$ cat config.mk
export PLATFORM = asap7
export DESIGN_NAME = multi_tachometer_interface
export DESIGN_NICKNAME = d
export VERILOG_FILES = /design/src/rtl/tach_pkg.sv /design/src/rtl/tach_channel.sv /design/src/rtl/multi_tachometer_interface.sv
export SDC_FILE = /design/constraint.sdc
export NUM_CORES = 1
export LEC_CHECK = 0
export BUFFER_PORTS_ARGS = -buffer_cell BUFx2_ASAP7_75t_R
export CAP_MARGIN = 25
export CORE_MARGIN = 2
export CORE_UTILIZATION = 26
export CORNER = WC
export CTS_CLUSTER_SIZE = 16
export DETAILED_ROUTE_END_ITERATION = 16
export PLACE_DENSITY = 0.54
export SLEW_MARGIN = 20
export SYNTH_ARGS = -nofsm -noshare
export SYNTH_HDL_FRONTEND = slang
export SYNTH_SLANG_ARGS = --single-unit
$ cat constraint.sdc
# times in ps, capacitances in fF
create_clock -name clk_in -period 720 [get_ports clk_in]
set_input_delay 216 -clock clk_in [delete_from_list [all_inputs] [get_ports clk_in]]
set_output_delay 216 -clock clk_in [all_outputs]
set_load 3 [all_outputs]
$ cat src/rtl/tach_pkg.sv
`default_nettype none
// ============================================================================
// Module      : tach_pkg
// Description : Width helpers and RPM scaling shared by the tachometer blocks.
// Revision    : 1.0 - initial release
// ============================================================================
package tach_pkg;

    // Bits needed to hold every value in 0..max_val.
    function automatic int cnt_width(input int max_val);
        return (max_val < 2) ? 1 : $clog2(max_val + 1);
    endfunction

    function automatic int timer_width(input int window_cycles);
        return cnt_width(window_cycles - 1);
    endfunction

    // Full-width (count*mult)>>shift; the caller saturates to its output width.
    function automatic logic [63:0] rpm_scale(
        input logic [31:0] count,
        input logic [31:0] mult,
        input logic [5:0]  shift
    );
        logic [63:0] prod;
        prod = {32'd0, count} * {32'd0, mult};
        return prod >> shift;
    endfunction

endpackage
`default_nettype wire

$ cat src/rtl/tach_channel.sv
`default_nettype none
// ============================================================================
// Module      : tach_channel
// Description : One tachometer input: synchroniser, glitch filter, rising-edge
//               counter and zero-window (stall) counter.
// Revision    : 1.0 - initial release
// ============================================================================
module tach_channel
    import tach_pkg::*;
#(
    parameter int CNT_W         = 16,
    parameter int FILTER_CYCLES = 4,
    parameter int STALL_WINDOWS = 3
) (
    input  logic             clk,
    input  logic             rst,
    input  logic             enable,
    input  logic             terminal,
    input  logic             pulse,
    output logic [CNT_W-1:0] count,
    output logic             count_sat,
    output logic             stalled
);

    localparam int FILT_W = cnt_width(FILTER_CYCLES);
    localparam int ZW_W   = cnt_width(STALL_WINDOWS);
    localparam logic [CNT_W-1:0]  CNT_MAX   = '1;
    localparam logic [ZW_W-1:0]   ZW_MAX    = '1;
    localparam logic [FILT_W-1:0] FILT_LAST = FILT_W'(FILTER_CYCLES - 1);

    logic              r_sync1;
    logic              r_sync2;
    logic              r_level;
    logic [FILT_W-1:0] r_filt_cnt;
    logic [CNT_W-1:0]  r_count;
    logic [ZW_W-1:0]   r_zero_windows;

    logic w_differ;
    logic w_accept;
    logic w_rise;

    // The level flips on the FILTER_CYCLES-th consecutive differing clock, and
    // the edge is counted in that same clock.
    assign w_differ = (r_sync2 != r_level);
    assign w_accept = w_differ && (r_filt_cnt == FILT_LAST);
    assign w_rise   = w_accept && r_sync2;

    always_ff @(posedge clk or posedge rst) begin
        if (rst) begin
            r_sync1    <= 1'b0;
            r_sync2    <= 1'b0;
            r_level    <= 1'b0;
            r_filt_cnt <= '0;
        end else begin
            r_sync1 <= pulse;
            r_sync2 <= r_sync1;
            if (!w_differ) begin
                r_filt_cnt <= '0;
            end else if (w_accept) begin
                r_level    <= r_sync2;
                r_filt_cnt <= '0;
            end else begin
                r_filt_cnt <= r_filt_cnt + FILT_W'(1);
            end
        end
    end

    always_ff @(posedge clk or posedge rst) begin
        if (rst) begin
            r_count        <= '0;
            r_zero_windows <= '0;
        end else if (!enable) begin
            r_count <= '0;
        end else if (terminal) begin
            // An edge on the terminal cycle opens the next window's count.
            r_count <= CNT_W'(w_rise);
            if (r_count == '0) begin
                if (r_zero_windows != ZW_MAX) begin
                    r_zero_windows <= r_zero_windows + ZW_W'(1);
                end
            end else begin
                r_zero_windows <= '0;
            end
        end else if (w_rise && (r_count != CNT_MAX)) begin
            r_count <= r_count + CNT_W'(1);
        end
    end

    assign count     = r_count;
    assign count_sat = (r_count == CNT_MAX);
    assign stalled   = (r_zero_windows >= ZW_W'(STALL_WINDOWS));

endmodule
`default_nettype wire

$ cat src/rtl/multi_tachometer_interface.sv
`default_nettype none
// ============================================================================
// Module      : multi_tachometer_interface
// Description : Gated-window RPM measurement over N_CH tachometer inputs with
//               a shared window timer and latched per-channel results.
// Revision    : 1.0 - initial release
// ============================================================================
module multi_tachometer_interface
    import tach_pkg::*;
#(
    parameter int N_CH          = 2,
    parameter int WINDOW_CYCLES = 12_500_000,
    parameter int CNT_W         = 16,
    parameter int RPM_W         = 21,
    parameter int RPM_MULT      = 30,
    parameter int RPM_SHIFT     = 0,
    parameter int FILTER_CYCLES = 4,
    parameter int STALL_WINDOWS = 3
) (
    input  logic                    clk_in,
    input  logic                    reset_in,
    input  logic                    enable_in,
    input  logic [N_CH-1:0]         tachometer_pulse_in,
    output logic [N_CH*RPM_W-1:0]   actual_rpm_out,
    output logic                    rpm_valid_out,
    output logic [N_CH-1:0]         stalled_out,
    output logic [N_CH-1:0]         overflow_out
);

    localparam int TMR_W = timer_width(WINDOW_CYCLES);
    localparam logic [TMR_W-1:0] TMR_LAST = TMR_W'(WINDOW_CYCLES - 1);
    localparam logic [63:0]      RPM_MAX  = (64'd1 << RPM_W) - 64'd1;

    logic [TMR_W-1:0] r_timer;
    logic             r_valid;
    logic [RPM_W-1:0] r_rpm [N_CH];
    logic [N_CH-1:0]  r_ovf;

    logic             w_terminal;
    logic [CNT_W-1:0] w_count     [N_CH];
    logic [N_CH-1:0]  w_count_sat;
    logic [63:0]      w_rpm_full  [N_CH];
    logic [N_CH-1:0]  w_rpm_sat;
    logic [RPM_W-1:0] w_rpm_next  [N_CH];

    assign w_terminal = enable_in && (r_timer == TMR_LAST);

    generate
        for (genvar i = 0; i < N_CH; i++) begin : g_channel
            tach_channel #(
                .CNT_W         (CNT_W),
                .FILTER_CYCLES (FILTER_CYCLES),
                .STALL_WINDOWS (STALL_WINDOWS)
            ) u_channel (
                .clk       (clk_in),
                .rst       (reset_in),
                .enable    (enable_in),
                .terminal  (w_terminal),
                .pulse     (tachometer_pulse_in[i]),
                .count     (w_count[i]),
                .count_sat (w_count_sat[i]),
                .stalled   (stalled_out[i])
            );

            assign w_rpm_full[i] = rpm_scale(32'(w_count[i]), 32'(RPM_MULT), 6'(RPM_SHIFT));
            assign w_rpm_sat[i]  = (w_rpm_full[i] > RPM_MAX);
            assign w_rpm_next[i] = w_rpm_sat[i] ? RPM_MAX[RPM_W-1:0] : w_rpm_full[i][RPM_W-1:0];
            assign actual_rpm_out[i*RPM_W +: RPM_W] = r_rpm[i];
        end
    endgenerate

    always_ff @(posedge clk_in or posedge reset_in) begin
        if (reset_in) begin
            r_timer <= '0;
            r_valid <= 1'b0;
            r_ovf   <= '0;
            for (int i = 0; i < N_CH; i++) begin
                r_rpm[i] <= '0;
            end
        end else begin
            r_valid <= w_terminal;
            if (!enable_in || w_terminal) begin
                r_timer <= '0;
            end else begin
                r_timer <= r_timer + TMR_W'(1);
            end
            if (w_terminal) begin
                for (int i = 0; i < N_CH; i++) begin
                    r_rpm[i] <= w_rpm_next[i];
                    r_ovf[i] <= w_count_sat[i] || w_rpm_sat[i];
                end
            end
        end
    end

    assign rpm_valid_out = r_valid;
    assign overflow_out  = r_ovf;

endmodule
`default_nettype wire

== Word-level counts from Yosys, hierarchy flattened ==
Index checks and enable logic that the tools add are counted.
W data, S select, Z words.

* Output and inout bits: 47
* Memories kept: 0
* Memory bits (writable): 0
* Bits of input ports: 5
* Word-level logic and storage cells: 79
* Latch bits: 0
* Register bits after elaboration: 117
* Bits in read-only memories: 0

* Divide/modulo/power cells: 0
* Eq/ne operators: 15
* Shift-type cells: 0
* Order comparisons: 4
* Add/subtract/negate cells: 7
* Multipliers: 2
* Muxes and demuxes: 17
* Bitwise logic cells: 0
* Reduce and logical (&&, ||, !) cells: 17

{| class="wikitable"
|+ Operator list
! kind !! number
|-
| $mux W16 || 6
|-
| $gt A21 B21 Y1 const B || 2
|-
| $mux W21 || 2
|-
| $mul A16 B4 Y20 const B || 2
|-
| $add A16 B1 Y16 const B || 2
|-
| $eq A16 B16 Y1 const B || 2
|-
| $logic_not A16 Y1 || 2
|-
| $ne A16 B16 Y1 const B || 2
|-
| $add A24 B1 Y24 const B || 1
|-
| $eq A24 B24 Y1 const B || 1
|-
| $mux W24 || 1
|-
| $mux W3 || 4
|-
| $mux W2 || 4
|-
| $ne A2 B2 Y1 const B || 4
|-
| $logic_and A1 B1 Y1 || 7
|-
| $add A3 B1 Y3 const B || 2
|-
| $eq A3 B2 Y1 const B || 2
|-
| $ne A3 B1 Y1 const B || 2
|-
| $reduce_and A3 Y1 || 2
|-
| $add A2 B1 Y2 const B || 2
|-
| $ge A2 B2 Y1 const B || 2
|-
| $reduce_and A2 Y1 || 2
|-
| $logic_or A1 B1 Y1 || 3
|-
| $ne A1 B1 Y1 || 2
|-
| $logic_not A1 Y1 || 1
|}

== Longest topological paths before layout ==
Gate-level depths: netlist (run 1).

* Depth in word-level cells: 7
* Depth in mapped cells: 14

== Hierarchy ==
Synthesis (run 1) repeated with hierarchy kept, for this count alone.

* Cells, all modules: 1015
* Area total of the unflattened synthesis: 133.349 sq um

{| class="wikitable"
|+ By module, submodules not included
! module !! cells each !! sequential area each (sq um) !! instances !! area an instance (sq um)
|-
| multi_tachometer_interface || 737 || 25.398 || 1 || 93.574
|-
| tach_channel || 139 || 9.098 || 2 || 19.887
|}

== Worst setup path after synthesis (run 1) ==
No wires, ideal clock.

* Path type: register to register
* From: reg g_channel[0].u_channel.r_count[3]
* To: reg r_rpm, in the netlist actual_rpm_out[19]
* Clock period less this slack: 813.4 ps
* Library setup time: 34.1 ps
* Stages on the path, launching flop included: 14
* Slack: -93.4 ps
* Arrival: 779.3 ps
* Path through: DFFASRHQNx1 > BUFx2 > INVx1 > FAx1 > INVx1 > FAx1 > AOI211x1 > OAI21x1 > OA211x2 > OA21x2 > OA21x2 > OA31x2 > XOR2x2 > OA21x2

* Cells in the longest elaborated chain, start to end: 3

{| class="wikitable"
|+ RTL lines
! item !! RTL line !! text
|-
| start: declaration || tach_channel.sv:35 || <nowiki>logic [CNT_W-1:0] r_count;</nowiki>
|-
| start signal: assignment || tach_channel.sv:76 || <nowiki>r_count <= CNT_W'(w_rise);</nowiki>
|-
| start signal: assignment || tach_channel.sv:85 || <nowiki>r_count <= r_count + CNT_W'(1);</nowiki>
|-
| $mul A16 B4 Y20 * || tach_pkg.sv:25 || <nowiki>prod = {32'd0, count} * {32'd0, mult};</nowiki>
|-
| $gt A21 B21 Y1 || multi_tachometer_interface.sv:66 || <nowiki>assign w_rpm_sat[i] = (w_rpm_full[i] > RPM_MAX);</nowiki>
|-
| $mux W21 * || multi_tachometer_interface.sv:67 || <nowiki>assign w_rpm_next[i] = w_rpm_sat[i] ? RPM_MAX[RPM_W-1:0] : w_rpm_full[i][RPM_W-1:0];</nowiki>
|-
| end signal: indexed assignment || multi_tachometer_interface.sv:89 || <nowiki>r_rpm[i] <= w_rpm_next[i];</nowiki>
|-
| end: declaration || multi_tachometer_interface.sv:36 || <nowiki>logic [RPM_W-1:0] r_rpm [N_CH];</nowiki>
|}

Every way passes the cells marked *; elsewhere a longest branch is shown, timed or not.
A chain may end at the register's enable or synchronous reset.

== Worst setup path after layout (run 1) ==
Ends and elaborated chain as after synthesis.

==> results of run 1 <==
-- power breakdown --
group          internal (W)  switching [W]  leakage, nW
logic             0.0000138      0.0000156         1820
clock network      0.000143      0.0000823          147
registers          0.000105     0.00000448          256
-- synthesized netlist by cell type, types with 14 or more instances --
library cell and instances:
OA21x2 66, NAND2x1 77, BUFx2 39, XOR2x2 36, OR2x2 51, AND3x1 42
OA211x2 15, AND2x2 43, OR3x1 44, DFFASRHQNx1 115, FAx1 51, OAI21x1 29
INVx1 168, MAJx2 27, NOR2x1 14, XNOR2x2 47, AOI21x1 14, AO21x1 42
-- cell families (layout without fill, tap and decap cells) --
family | after synthesis | count (layout)
other cells | 2 | 117
simple gates | 308 | 308
buf+inv | 209 | 405
compound gates | 185 | 185
flops | 115 | 115
fa+ha+maj | 78 | 78
xor+xnor | 83 | 83
-- state kept, by name, indices dropped and copies added (netlist names) --
name / cells
g_channel.u_channel.r_zero_windows: 4
actual_rpm_out: 40
g_channel.u_channel.count: 32
g_channel.u_channel.r_filt_cnt: 6
g_channel.u_channel.r_sync2: 2
r_timer: 24
g_channel.u_channel.r_sync1: 2
g_channel.u_channel.r_level: 2
rpm_valid_out: 1
overflow_out: 2
-- critical path, cell delays in order, from the launching register on --
cell and delay [ps]:
DFFASRHQNx1 108, INVx4 30, FAx1 57, INVx1 28
FAx1 102, BUFx3 40, AOI211x1 25, OAI21x1 20
OA211x2 61, OA21x2 41, OA21x2 45, OA31x2 42
XOR2x2 49, OA21x2 29
-- metrics by stage --
stage	area [µm²]	hold WS, ps	worst slack, ps	instances
floorplan	135.8	67.23	-57.51	1095
global placement	147.8	67.43	-51.82	1356
detailed placement	147.8	68.10	-59.43	1356
CTS	157.2	67.83	-1.475	1415
global route	160.8	70.36	-14.97	1455
finish	160.8	67.34	5.122	1455
-- placed cells by master (no fill, tap or decap), types with 3 or more instances in the layout --
master	n
XOR2x2	36
OR4x1	9
OA211x2	15
AO211x2	3
BUFx8	4
MAJx2	27
XNOR2x2	47
NAND2x2	5
OR5x1	10
OA31x2	3
AOI21x1	14
OAI21x1	29
AND2x2	42
OR3x1	44
OR2x2	51
FAx1	51
AND4x1	13
INVx5	6
BUFx2	161
AOI211x1	3
TIEHIx1	115
INVx2	16
INVx6	3
NOR2x1	14
BUFx16f	16
AOI22x1	3
NAND2x1	72
AO21x1	42
AND3x1	42
BUFx6f	5
INVx3	13
INVx1	140
DFFASRHQNx1	115
OA21x2	66
BUFx3	36
-- routing by layer --
metal	vias to the layer above	wire, µm	track usage [%]
M1	3538	-	-
M2	5213	1150	11.03
M3	294	1291	9.134
M4	44	135	0.9147
M5	0	56	1.360
M6	0	0	0
M7	-	0	0
-- worst max path at each step --
stage	startpoint	endpoint	slack, ps
detailed placement	g_channel[1].u_channel.count[2]$_DFFE_PP0P_	actual_rpm_out[35]$_DFFE_PP0P_	-59
global placement	g_channel[1].u_channel.count[2]$_DFFE_PP0P_	actual_rpm_out[39]$_DFFE_PP0P_	-52
global route	g_channel[0].u_channel.count[3]$_DFFE_PP0P_	actual_rpm_out[19]$_DFFE_PP0P_	-15
finish	g_channel[0].u_channel.count[3]$_DFFE_PP0P_	actual_rpm_out[19]$_DFFE_PP0P_	5
CTS	g_channel[1].u_channel.count[10]$_DFFE_PP0P_	actual_rpm_out[39]$_DFFE_PP0P_	-1
floorplan	g_channel[0].u_channel.count[13]$_DFFE_PP0P_	actual_rpm_out[19]$_DFFE_PP0P_	-58
-- timing repair --
action	4_1_cts	5_1_grt
pin swaps	17	37
setup buffers	27	41
resized for setup	2	14
setup endpoints to repair	20	17
-- final cells by class --
type	instances	area, µm²
Fill cell	2346	331.8
Multi-Input combinational cell	654	76.12
Sequential cell	115	43.59
Timing Repair Buffer	205	15.97
Inverter	168	7.975
Clock buffer	20	5.832
Tie cell	117	5.118
Tap cell	164	4.782
Clock inverter	12	1.400
==> metrics.md, run 1 <==
| Metric | Value |
|---|---|
| Outcome | `finished, final reports clean` |
| Largest family of logic cells by synthesized area | `simple AND/OR/NAND/NOR gates` |
| Adder-cell area share of the yosys netlist | `10.74%` |
| Crit path DAT | `roughly 790 ps` |
| Die width | `about 26 µm` |
| Crit-path max FO | `4` |
| Crit start category | `flop` |
| # IOs | `52` |
| CTS Buf Count | `17` |
| Final Util | `around 33%` |
| Placement Rows | `82` |
| Hold Path Cell Cnt | `1` |
| Largest net degree at the start of global routing | `60` |
| Tot Pwr | `between 0.0003 and 0.0004 W` |
| Reg-to-reg endpoint | `actual_rpm_out[19]$_DFFE_PP0P_` |
| Area Growth Syn to Fin | `23.80%` |
| Maximum root-to-sink buffer count | `2` |
| Post-Syn Area | `~130 µm²` |
| Hold Crit Start | `g_channel[0].u_channel.r_sync1$_DFF_PP0_` |
| Post-synthesis xor/xnor area fraction | `about a tenth` |
| CP required | `between 700 and 800 ps` |
| Hold Crit Class | `reg -> reg` |
| Fin nets | `between 1,000 and 1,500` |
| Post-DP HPWL | `2024 µm` |
| CTS Sinks | `115` |
| # DRC | `0` |
| Reg-to-reg slack, setup | `approximately 5 ps` |
| CTS tree | `done` |
| Max_slew headroom | `about two fifths` |
| Starting Density | `26.37%` |
| ANT cells | `0` |
| Hold Path Sink | `g_channel[0].u_channel.r_sync2$_DFF_PP0_` |
| RSZ-0062 raised after global routing | `true` |
| Hold Vio Cnt, Final | `0` |
| Max Cap Violations | `0` |
| Synth Instances | `between 900 and 1,000` |
| Die height | `between 20 and 30 µm` |
| Crit Path Category | `reg -> reg` |
| Hold buffer count at CTS | `0` |
| Routed wire length | `between 2000 and 3000 µm` |
| Synth Warn # | `1` |
| Post-route ant nets | `0` |
| Final cycle utilization of the critical path | `approximately 99%` |
| IO buf count | `49` |
| Iter 0 DRT Violations | `~180` |
| DR WL/cell | `1.810 µm` |
| Reg-to-Reg Start | `g_channel[0].u_channel.count[3]$_DFFE_PP0P_` |
| Seq/Total Area, Yosys | `between 30 and 40%` |
| Clk root buf | `BUFx8` |
| Post-synth ARST share | `100.0%` |
| H-tree depth | `4` |
| Synth Flop Type | `DFFASRHQNx1` |
| PwrDens | `approximately 2300 nW/µm²` |
| Worst-Margin Slew | `196.8 ps` |
| Number of global-route vias before repair | `around 8,300` |
| Skew final | `roughly 9.3 ps` |
| Min cycle time layout | `just over 700 ps` |
| Congestion Overflow GR | `0` |
| Share of the synthesized area in the top cell type | `33.57%` |
| Peak VDD IR | `between 1500 and 2000 µV` |
| Core area | `492.6 µm²` |
| Placer Congestion | `0.5535` |
| Worst-Skew Late Latency | `114 ps` |
| Compound-Gate Fraction of Synth Area | `roughly 16%` |
| Layout cell share with drive strength beyond 1 | `roughly 44%` |
| First-pass iteration count of the detailed router | `4` |
| Setup TNS | `0 ps` |
| Mean Syn Cell Area | `~0.13 µm²` |
| Worst-path clk slew | `around 18 ps` |
| Via Count | `roughly 9,100` |
| Die area | `approximately 700 µm²` |
| Area share of and/or/nand/nor cells after synthesis | `between 20 and 25%` |
| Vias per std cell | `~6.2` |
| Setup-failing EPs final | `0` |
| Worst R2R Path Depth | `13` |
| Gr usage total | `under 10%` |
| Critical Path End Type | `flop` |
| Fin. max-slew vios | `0` |
| Post-synthesis register bit count | `between 100 and 150` |
| Synth area leaders | `DFFASRHQNx1 (34%), FAx1 (8.0%), XNOR2x2 (5.8%)` |
| Leak | `between 2000 and 2500 nW` |
| F_max | `about 1.4 GHz` |
| First-pass GRT wire length | `4199 µm` |
| Cell variety after synth | `39` |
| Area leader, netlist | `DFFASRHQNx1` |
Power figures use the tool's default switching activity.
==> inputs of run 2 (changes only) <==
--- a/config.mk
+++ b/config.mk
@@ -8,11 +8,11 @@
 export BUFFER_PORTS_ARGS = -buffer_cell BUFx2_ASAP7_75t_R
 export CAP_MARGIN = 25
 export CORE_MARGIN = 2
-export CORE_UTILIZATION = 26
+export CORE_UTILIZATION = 55
 export CORNER = WC
 export CTS_CLUSTER_SIZE = 16
 export DETAILED_ROUTE_END_ITERATION = 16
-export PLACE_DENSITY = 0.54
+export PLACE_DENSITY = 0.88
 export SLEW_MARGIN = 20
 export SYNTH_ARGS = -nofsm -noshare
 export SYNTH_HDL_FRONTEND = slang
==> run 2 against run 1 <==
  * Setup slack lost 61 ps
  * Combinational power is 3% higher
  * Largest power group unchanged
  * Core utilization up 36 points
  * The run now ends with setup timing unresolved
  * Sequential power about the same
  * Non-clock buffer count grew 8
  * Power fell by 15%
  * Cell count decreased by 3.0%
  * Sequential cell count unchanged
  * Global-route usage is 3.5 points higher
  * Sequential share of layout area increased by 0.37 points
  * Register-to-register slack got worse by 61 ps
  * Clock skew shrank 1.4 ps
==> metrics.md, run 2 (synthesis gave the netlist of run 1 again) <==
| Metric | Value |
|---|---|
| Setup TNS | `-222.2 ps (-222.2 ps)` |
| # DRC | `0 (unchanged)` |
| CP required | `812 ps (+13 ps)` |
| Die width | `19.37 µm (-27%)` |
| Reg-to-reg slack, setup | `-55 ps (-61 ps)` |
| ANT cells | `0 (unchanged)` |
| Worst-Margin Slew | `234.8 ps (+38.01 ps)` |
| Worst-Skew Late Latency | `125 ps (+11 ps)` |
| Critical Path End Type | `flop` |
| Min cycle time layout | `775.5 ps (+60.58 ps)` |
| Area Growth Syn to Fin | `22.15%` |
| Clk root buf | `BUFx4` |
| IO buf count | `49 (unchanged)` |
| F_max | `1.290 GHz (-7.8%)` |
| Largest net degree at the start of global routing | `78 (+30%)` |
| Number of global-route vias before repair | `8,650 (+3.7%)` |
| Peak VDD IR | `1500 µV (-17%)` |
| Gr usage total | `8.134% (+3.5 points)` |
| Iter 0 DRT Violations | `254 (+44%)` |
| DP Area | `146.4 µm² (-0.91%)` |
| Worst-path clk slew | `23 ps (+4 ps)` |
| Max Cap Violations | `0 (unchanged)` |
| DR WL/cell | `1.997 µm (+10%)` |
| Setup-failing EPs final | `8 (+8)` |
| Fin nets | `1,342 (+0.60%)` |
| Max reg flops | `40 (unchanged)` |
| Die height | `19.37 µm (-27%)` |
| Post-DP HPWL | `1862 µm (-8.0%)` |
| Hold Crit Class | `reg -> reg` |
| First-pass GRT wire length | `4084 µm (-2.7%)` |
| Congestion Overflow GR | `0 (unchanged)` |
| Post-route cell area | `158.6 µm² (-1.3%)` |
| Crit Path Category | `reg -> reg` |
| CTS tree | `done` |
| Placer Congestion | `0.6056 (+9.4%)` |
| Core area | `231.1 µm² (-53%)` |
| Final cycle utilization of the critical path | `107.7% (+8.4 points)` |
| Fin. max-slew vios | `0 (unchanged)` |
| Crit-path max FO | `4 (unchanged)` |
| H-tree depth | `4 (unchanged)` |
| Final worst-path setup slack | `-55.46 ps (-60.58 ps)` |
| Placement Rows | `56 (-32%)` |
| Crit path DAT | `867 ps (+74 ps)` |
| Die area | `375.0 µm² (-46%)` |
| Most frequent cells in the layout | `BUFx2 (164), INVx1 (138), DFFASRHQNx1 (115), TIEHIx1 (115), NAND2x1 (72)` |
| Leak | `2218 nW (about the same)` |
| Violated checks | `setup timing` |
| CTS Buf Count | `17 (unchanged)` |
| Routed wire length | `2818 µm (+7.0%)` |
| Crit start category | `flop` |
| Post-route ant nets | `0 (unchanged)` |
| Hold_ws | `61.87 ps (-5.469 ps)` |
| PwrDens | `1963 nW/µm² (-14%)` |
| Vias per std cell | `7.014 (+12%)` |
| Maximum root-to-sink buffer count | `2 (unchanged)` |
| Hold Vio Cnt, Final | `0 (unchanged)` |
| Skew final | `7.899 ps (-1.392 ps)` |
| Layout cell share with drive strength beyond 1 | `44.42% (+0.58 points)` |
| Starting Density | `56.21% (+30 points)` |
| Via Count | `9,897 (+8.9%)` |
| Tot Pwr | `0.0003114 W (-15%)` |
| Outcome | `finished, violations left` |
| # IOs | `52 (unchanged)` |
| Commonest non-fill, non-tap cell in the layout | `BUFx2` |
| CTS Sinks | `115 (unchanged)` |
| Max_slew headroom | `26.62% (-12 points)` |
| RSZ-0062 raised after global routing | `true` |
| First-pass iteration count of the detailed router | `4 (unchanged)` |
run 2: changes by cell type in the layout (fill, tap and decap cells not counted), moves of 3 or more:
cell / before / now
BUFx10: 0 / 18
BUFx16f: 16 / 2
BUFx6f: 5 / 9
BUFx2: 161 / 164
BUFx8: 4 / 1
INVx2: 16 / 19
INVx3: 13 / 10
INVx4: 1 / 4
run 2: final timing paths:
kind / startpoint / end / depth (start not counted)
min in group asynchronous: reset_in / actual_rpm_out[3]$_DFFE_PP0P_ / 2
min: g_channel[0].u_channel.r_sync1$_DFF_PP0_ / g_channel[0].u_channel.r_sync2$_DFF_PP0_ / 1
max reg2reg: g_channel[0].u_channel.count[13]$_DFFE_PP0P_ / actual_rpm_out[19]$_DFFE_PP0P_ / 11
max: g_channel[0].u_channel.count[13]$_DFFE_PP0P_ / actual_rpm_out[19]$_DFFE_PP0P_ / 11
min reg2reg: g_channel[0].u_channel.r_sync1$_DFF_PP0_ / g_channel[0].u_channel.r_sync2$_DFF_PP0_ / 1
max in group asynchronous: reset_in / r_timer[20]$_DFF_PP0_ / 4
run 2: critical path: stages (launching register included):
cell	delay, ps
DFFASRHQNx1	109
BUFx3	45
FAx1	102
INVx1	29
FAx1	155
XNOR2x2	74
NAND2x1	20
AO21x1	43
OA222x2	46
OA31x2	42
XOR2x2	48
OA21x2	29
run 2: repair_timing:
| item | CTS | global route |
|---|---|---|
| setup buffers | 28 | 45 |
| pin swaps | 23 | 52 |
| endpoints found under the hold margin | 0 | 0 |
| setup endpoints to repair | 16 | 19 |
| hold buffers | 0 | 0 |
| resized for setup | 7 | 21 |
| cloned | 0 | 0 |
run 2: final cells by class:
type | instances | area [µm²]
multi-input combinational | 654 | 76.25
tie | 117 | 5.118
timing repair buffer | 213 | 17.29
inverter | 168 | 7.990
clock inverter | 12 | 1.181
tap | 112 | 3.266
sequential | 115 | 43.59
clock buffer | 20 | 3.951
fill | 920 | 72.42
run 2: through the flow:
stage	cells	utilization, %	worst slack (ps)
after floorplan	1095	-	-57.51
after global placement	1304	63.36	-25.24
after detailed placement	1304	63.36	-43.27
after CTS	1364	66.62	-18.29
after global routing	1411	68.66	-71.06
final	1411	68.66	-55.46
run 2: where the power goes:
part	switching (W)	total [W]	internal (W)
clock	0.0000723	0.000170	0.0000971
sequential	0.00000474	0.000110	0.000105
combinational	0.0000159	0.0000322	0.0000145
run 2: routing by layer:
layer / GRT usage (%) / routed length (µm) / up-vias
M7: 0 / 0 / -
M6: 0 / 0 / 0
M5: 1.751 / 56 / 0
M4: 2.187 / 353 / 66
M3: 16.96 / 1500 / 798
M2: 18.68 / 907 / 5480
M1: - / - / 3553
==> inputs of run 3 (changes only) <==
--- a/config.mk
+++ b/config.mk
@@ -12,7 +12,8 @@
 export CORNER = WC
 export CTS_CLUSTER_SIZE = 16
 export DETAILED_ROUTE_END_ITERATION = 16
-export PLACE_DENSITY = 0.88
+export PLACE_DENSITY = 0.84
+export SKIP_CTS_REPAIR_TIMING = 1
 export SLEW_MARGIN = 20
 export SYNTH_ARGS = -nofsm -noshare
 export SYNTH_HDL_FRONTEND = slang
==> run 3 against run 2 <==
  * The flow still finishes with violations (setup timing)
  * Combinational power fell by 4%
  * Sequential share of layout area rose by 0.44 points
  * Sequential power barely moved
  * Power fell by 2.1%
  * Critical endpoint unchanged
  * Largest cell class unchanged
==> metrics.md, run 3 (synthesis gave the netlist of run 1 again) <==
| Metric | Value |
|---|---|
| Outcome | `finished, violations left` |
| Violated checks | `setup timing` |
| RSZ-0062 raised after global routing | `true` |
| Crit start category | `flop` |
| Reg-to-reg endpoint | `actual_rpm_out[19]$_DFFE_PP0P_` |
| Int Power | `0.0002118 W (-2.0%)` |
| Placement Rows | `56 (unchanged)` |
| CTS Buf Count | `17 (unchanged)` |
| Worst-path clk slew | `23 ps (about the same)` |
| Crit Path Category | `reg -> reg` |
| Post-DP HPWL | `1881 µm (+1.0%)` |
| Post-route ant nets | `0 (unchanged)` |
| Logic pwr share | `10.2% (-0.2 points)` |
| ANT cells | `0 (unchanged)` |
| Largest net degree at the start of global routing | `53 (-32%)` |
| CTS tree | `done` |
| Final cycle utilization of the critical path | `100.4% (-7.3 points)` |
| Peak VDD IR | `1210 µV (-19%)` |
| Leak | `2144 nW (-3.3%)` |
| Area Growth Syn to Fin | `20.22%` |
| Max reg flops | `40 (unchanged)` |
| Sequential cell fraction of total power | `35.9% (+0.7 points)` |
| Layout cell share with drive strength beyond 1 | `43.19% (-1.2 points)` |
| DP Area | `146.4 µm² (about the same)` |
| Gr usage total | `7.898% (-0.24 points)` |
| Final worst-path setup slack | `-2.982 ps (+52.48 ps)` |
| Vias per std cell | `6.734 (-4.0%)` |
| CP required | `811 ps (about the same)` |
| Routed wire length | `2556 µm (-9.3%)` |
| Crit-path max FO | `5 (+1)` |
| Clock power frac | `53.9% (-0.5 points)` |
| F_max | `1.383 GHz (+7.3%)` |
| Hold Crit Start | `g_channel[1].u_channel.r_sync1$_DFF_PP0_` |
| Via Count | `9,360 (-5.4%)` |
| Hold Path Cell Cnt | `1 (unchanged)` |
| Worst-Skew Late Latency | `125 ps (about the same)` |
| Worst R2R Path Depth | `11 (unchanged)` |
| PwrDens | `1953 nW/µm² (-0.50%)` |
| Post-route cell area | `156.1 µm² (-1.6%)` |
| Beginning of the critical path | `g_channel[0].u_channel.count[9]$_DFFE_PP0P_` |
| Max Cap Violations | `0 (unchanged)` |
| Starting Density | `56.21% (unchanged)` |
| IO buf count | `49 (unchanged)` |
| Iter 0 DRT Violations | `264 (+3.9%)` |
| Reg-to-Reg Start | `g_channel[0].u_channel.count[9]$_DFFE_PP0P_` |
| Skew final | `7.725 ps (-0.1740 ps)` |
| First-pass iteration count of the detailed router | `4 (unchanged)` |
| Crit path DAT | `814 ps (-54 ps)` |
| # IOs | `52 (unchanged)` |
| Core area | `231.1 µm² (unchanged)` |
| CTS Sinks | `115 (unchanged)` |
| Placer Congestion | `0.5849 (-3.4%)` |
| First-pass GRT wire length | `3923 µm (-3.9%)` |
| Switching part of the total | `29.83% (about the same)` |
| Fin. max-slew vios | `0 (unchanged)` |
| Max_slew headroom | `36.31% (+9.7 points)` |
| Clk root buf | `BUFx4` |
| Most frequent cells in the layout | `BUFx2 (156), INVx1 (140), DFFASRHQNx1 (115), TIEHIx1 (115), NAND2x1 (73)` |
| Commonest non-fill, non-tap cell in the layout | `BUFx2` |
| Congestion Overflow GR | `0 (unchanged)` |
| Number of global-route vias before repair | `8,439 (-2.4%)` |
| H-tree depth | `4 (unchanged)` |
| Final Util | `67.57% (-1.1 points)` |
| DR WL/cell | `1.839 µm (-7.9%)` |
| # DRC | `0 (unchanged)` |
| Die width | `19.37 µm (unchanged)` |
| Maximum root-to-sink buffer count | `2 (unchanged)` |
| Setup-failing EPs final | `2 (-6)` |
| Min cycle time layout | `723.0 ps (-52.48 ps)` |
| NetSw | `0.00009096 W (-2.1%)` |
| Worst-Margin Slew | `203.8 ps (-31.02 ps)` |
| Die area | `375.0 µm² (unchanged)` |
| Hold Path Sink | `g_channel[1].u_channel.r_sync2$_DFF_PP0_` |
| Fin nets | `1,321 (-1.6%)` |
| Hold Vio Cnt, Final | `0 (unchanged)` |
| Critical Path End Type | `flop` |
| Die height | `19.37 µm (unchanged)` |
| Hold Crit Class | `reg -> reg` |
| Reg-to-reg slack, setup | `-3 ps (+52 ps)` |
## run 3: cell count changes in the layout (fill, tap and decap cells not counted), moves of 3 or more
| cell | delta |
|---|---|
| INVx2 | -3 |
| INVx5 | -4 |
| INVx3 | +3 |
| BUFx2 | -8 |
| BUFx3 | -7 |
## run 3: layer usage
metal  vias to the layer above  routed length [µm]  global-route usage, %
M1                        3509                   -                      -
M2                        5224                 895                  18.21
M6                           0                   0                      0
M7                           -                   0                      0
M4                          44                 286                  1.966
M5                           0                  33                  1.514
M3                         583                1341                  16.68
## run 3: worst max-delay path: stages (launching register included)
cell         delay (ps)
DFFASRHQNx1         106
INVx3                38
FAx1                 64
INVx1                30
FAx1                124
MAJx2                72
MAJx2                45
MAJx2                44
OA222x2              44
OA31x2               42
XOR2x2               48
OA21x2               29
## run 3: how the worst max path moves through the flow
stage	endpoint	slack [ps]	depth (start not counted)
2_1_floorplan	actual_rpm_out[19]$_DFFE_PP0P_	-58	11
3_3_place_gp	actual_rpm_out[19]$_DFFE_PP0P_	-13	12
3_5_place_dp	actual_rpm_out[40]$_DFFE_PP0P_	-25	13
4_1_cts	actual_rpm_out[19]$_DFFE_PP0P_	-31	12
5_1_grt	actual_rpm_out[19]$_DFFE_PP0P_	-28	13
6_report	actual_rpm_out[19]$_DFFE_PP0P_	-3	11
## run 3: cell type report
type	instances	area [µm²]
flip-flops and latches	115	43.59
well taps	112	3.266
fillers	992	74.93
multi-input cells	654	76.06
repair buffers	192	14.93
tie cells	117	5.118
inverters	168	7.975
clock buffers	19	3.776
clock inverters	13	1.414
## run 3: power by group through the flow
stage	clock network (W)	registers, W	logic (W)
final	0.000164	0.000110	0.0000310
after global routing	0.000171	0.000110	0.0000327
after CTS	0.000165	0.000110	0.0000306
after detailed placement	0	0.000112	0.0000305
after global placement	0	0.000112	0.0000300
after floorplan	0	0.000111	0.0000274
## run 3: metrics by stage
| stage | power, W | hold WS [ps] | TNS, ps | setup WS [ps] | std cells |
|---|---|---|---|---|---|
| detailed placement | 0.0001423 | 68.10 | -166.3 | -25.22 | 1306 |
| finish | 0.0003049 | 67.50 | -5.387 | -2.982 | 1390 |
| floorplan | 0.0001388 | 67.23 | -189.0 | -57.51 | 1095 |
| CTS | 0.0003056 | 67.95 | -254.1 | -30.61 | 1338 |
| global route | 0.0003138 | 71.57 | -198.6 | -28.14 | 1390 |
| global placement | 0.0001417 | 69.08 | -57.47 | -12.53 | 1306 |
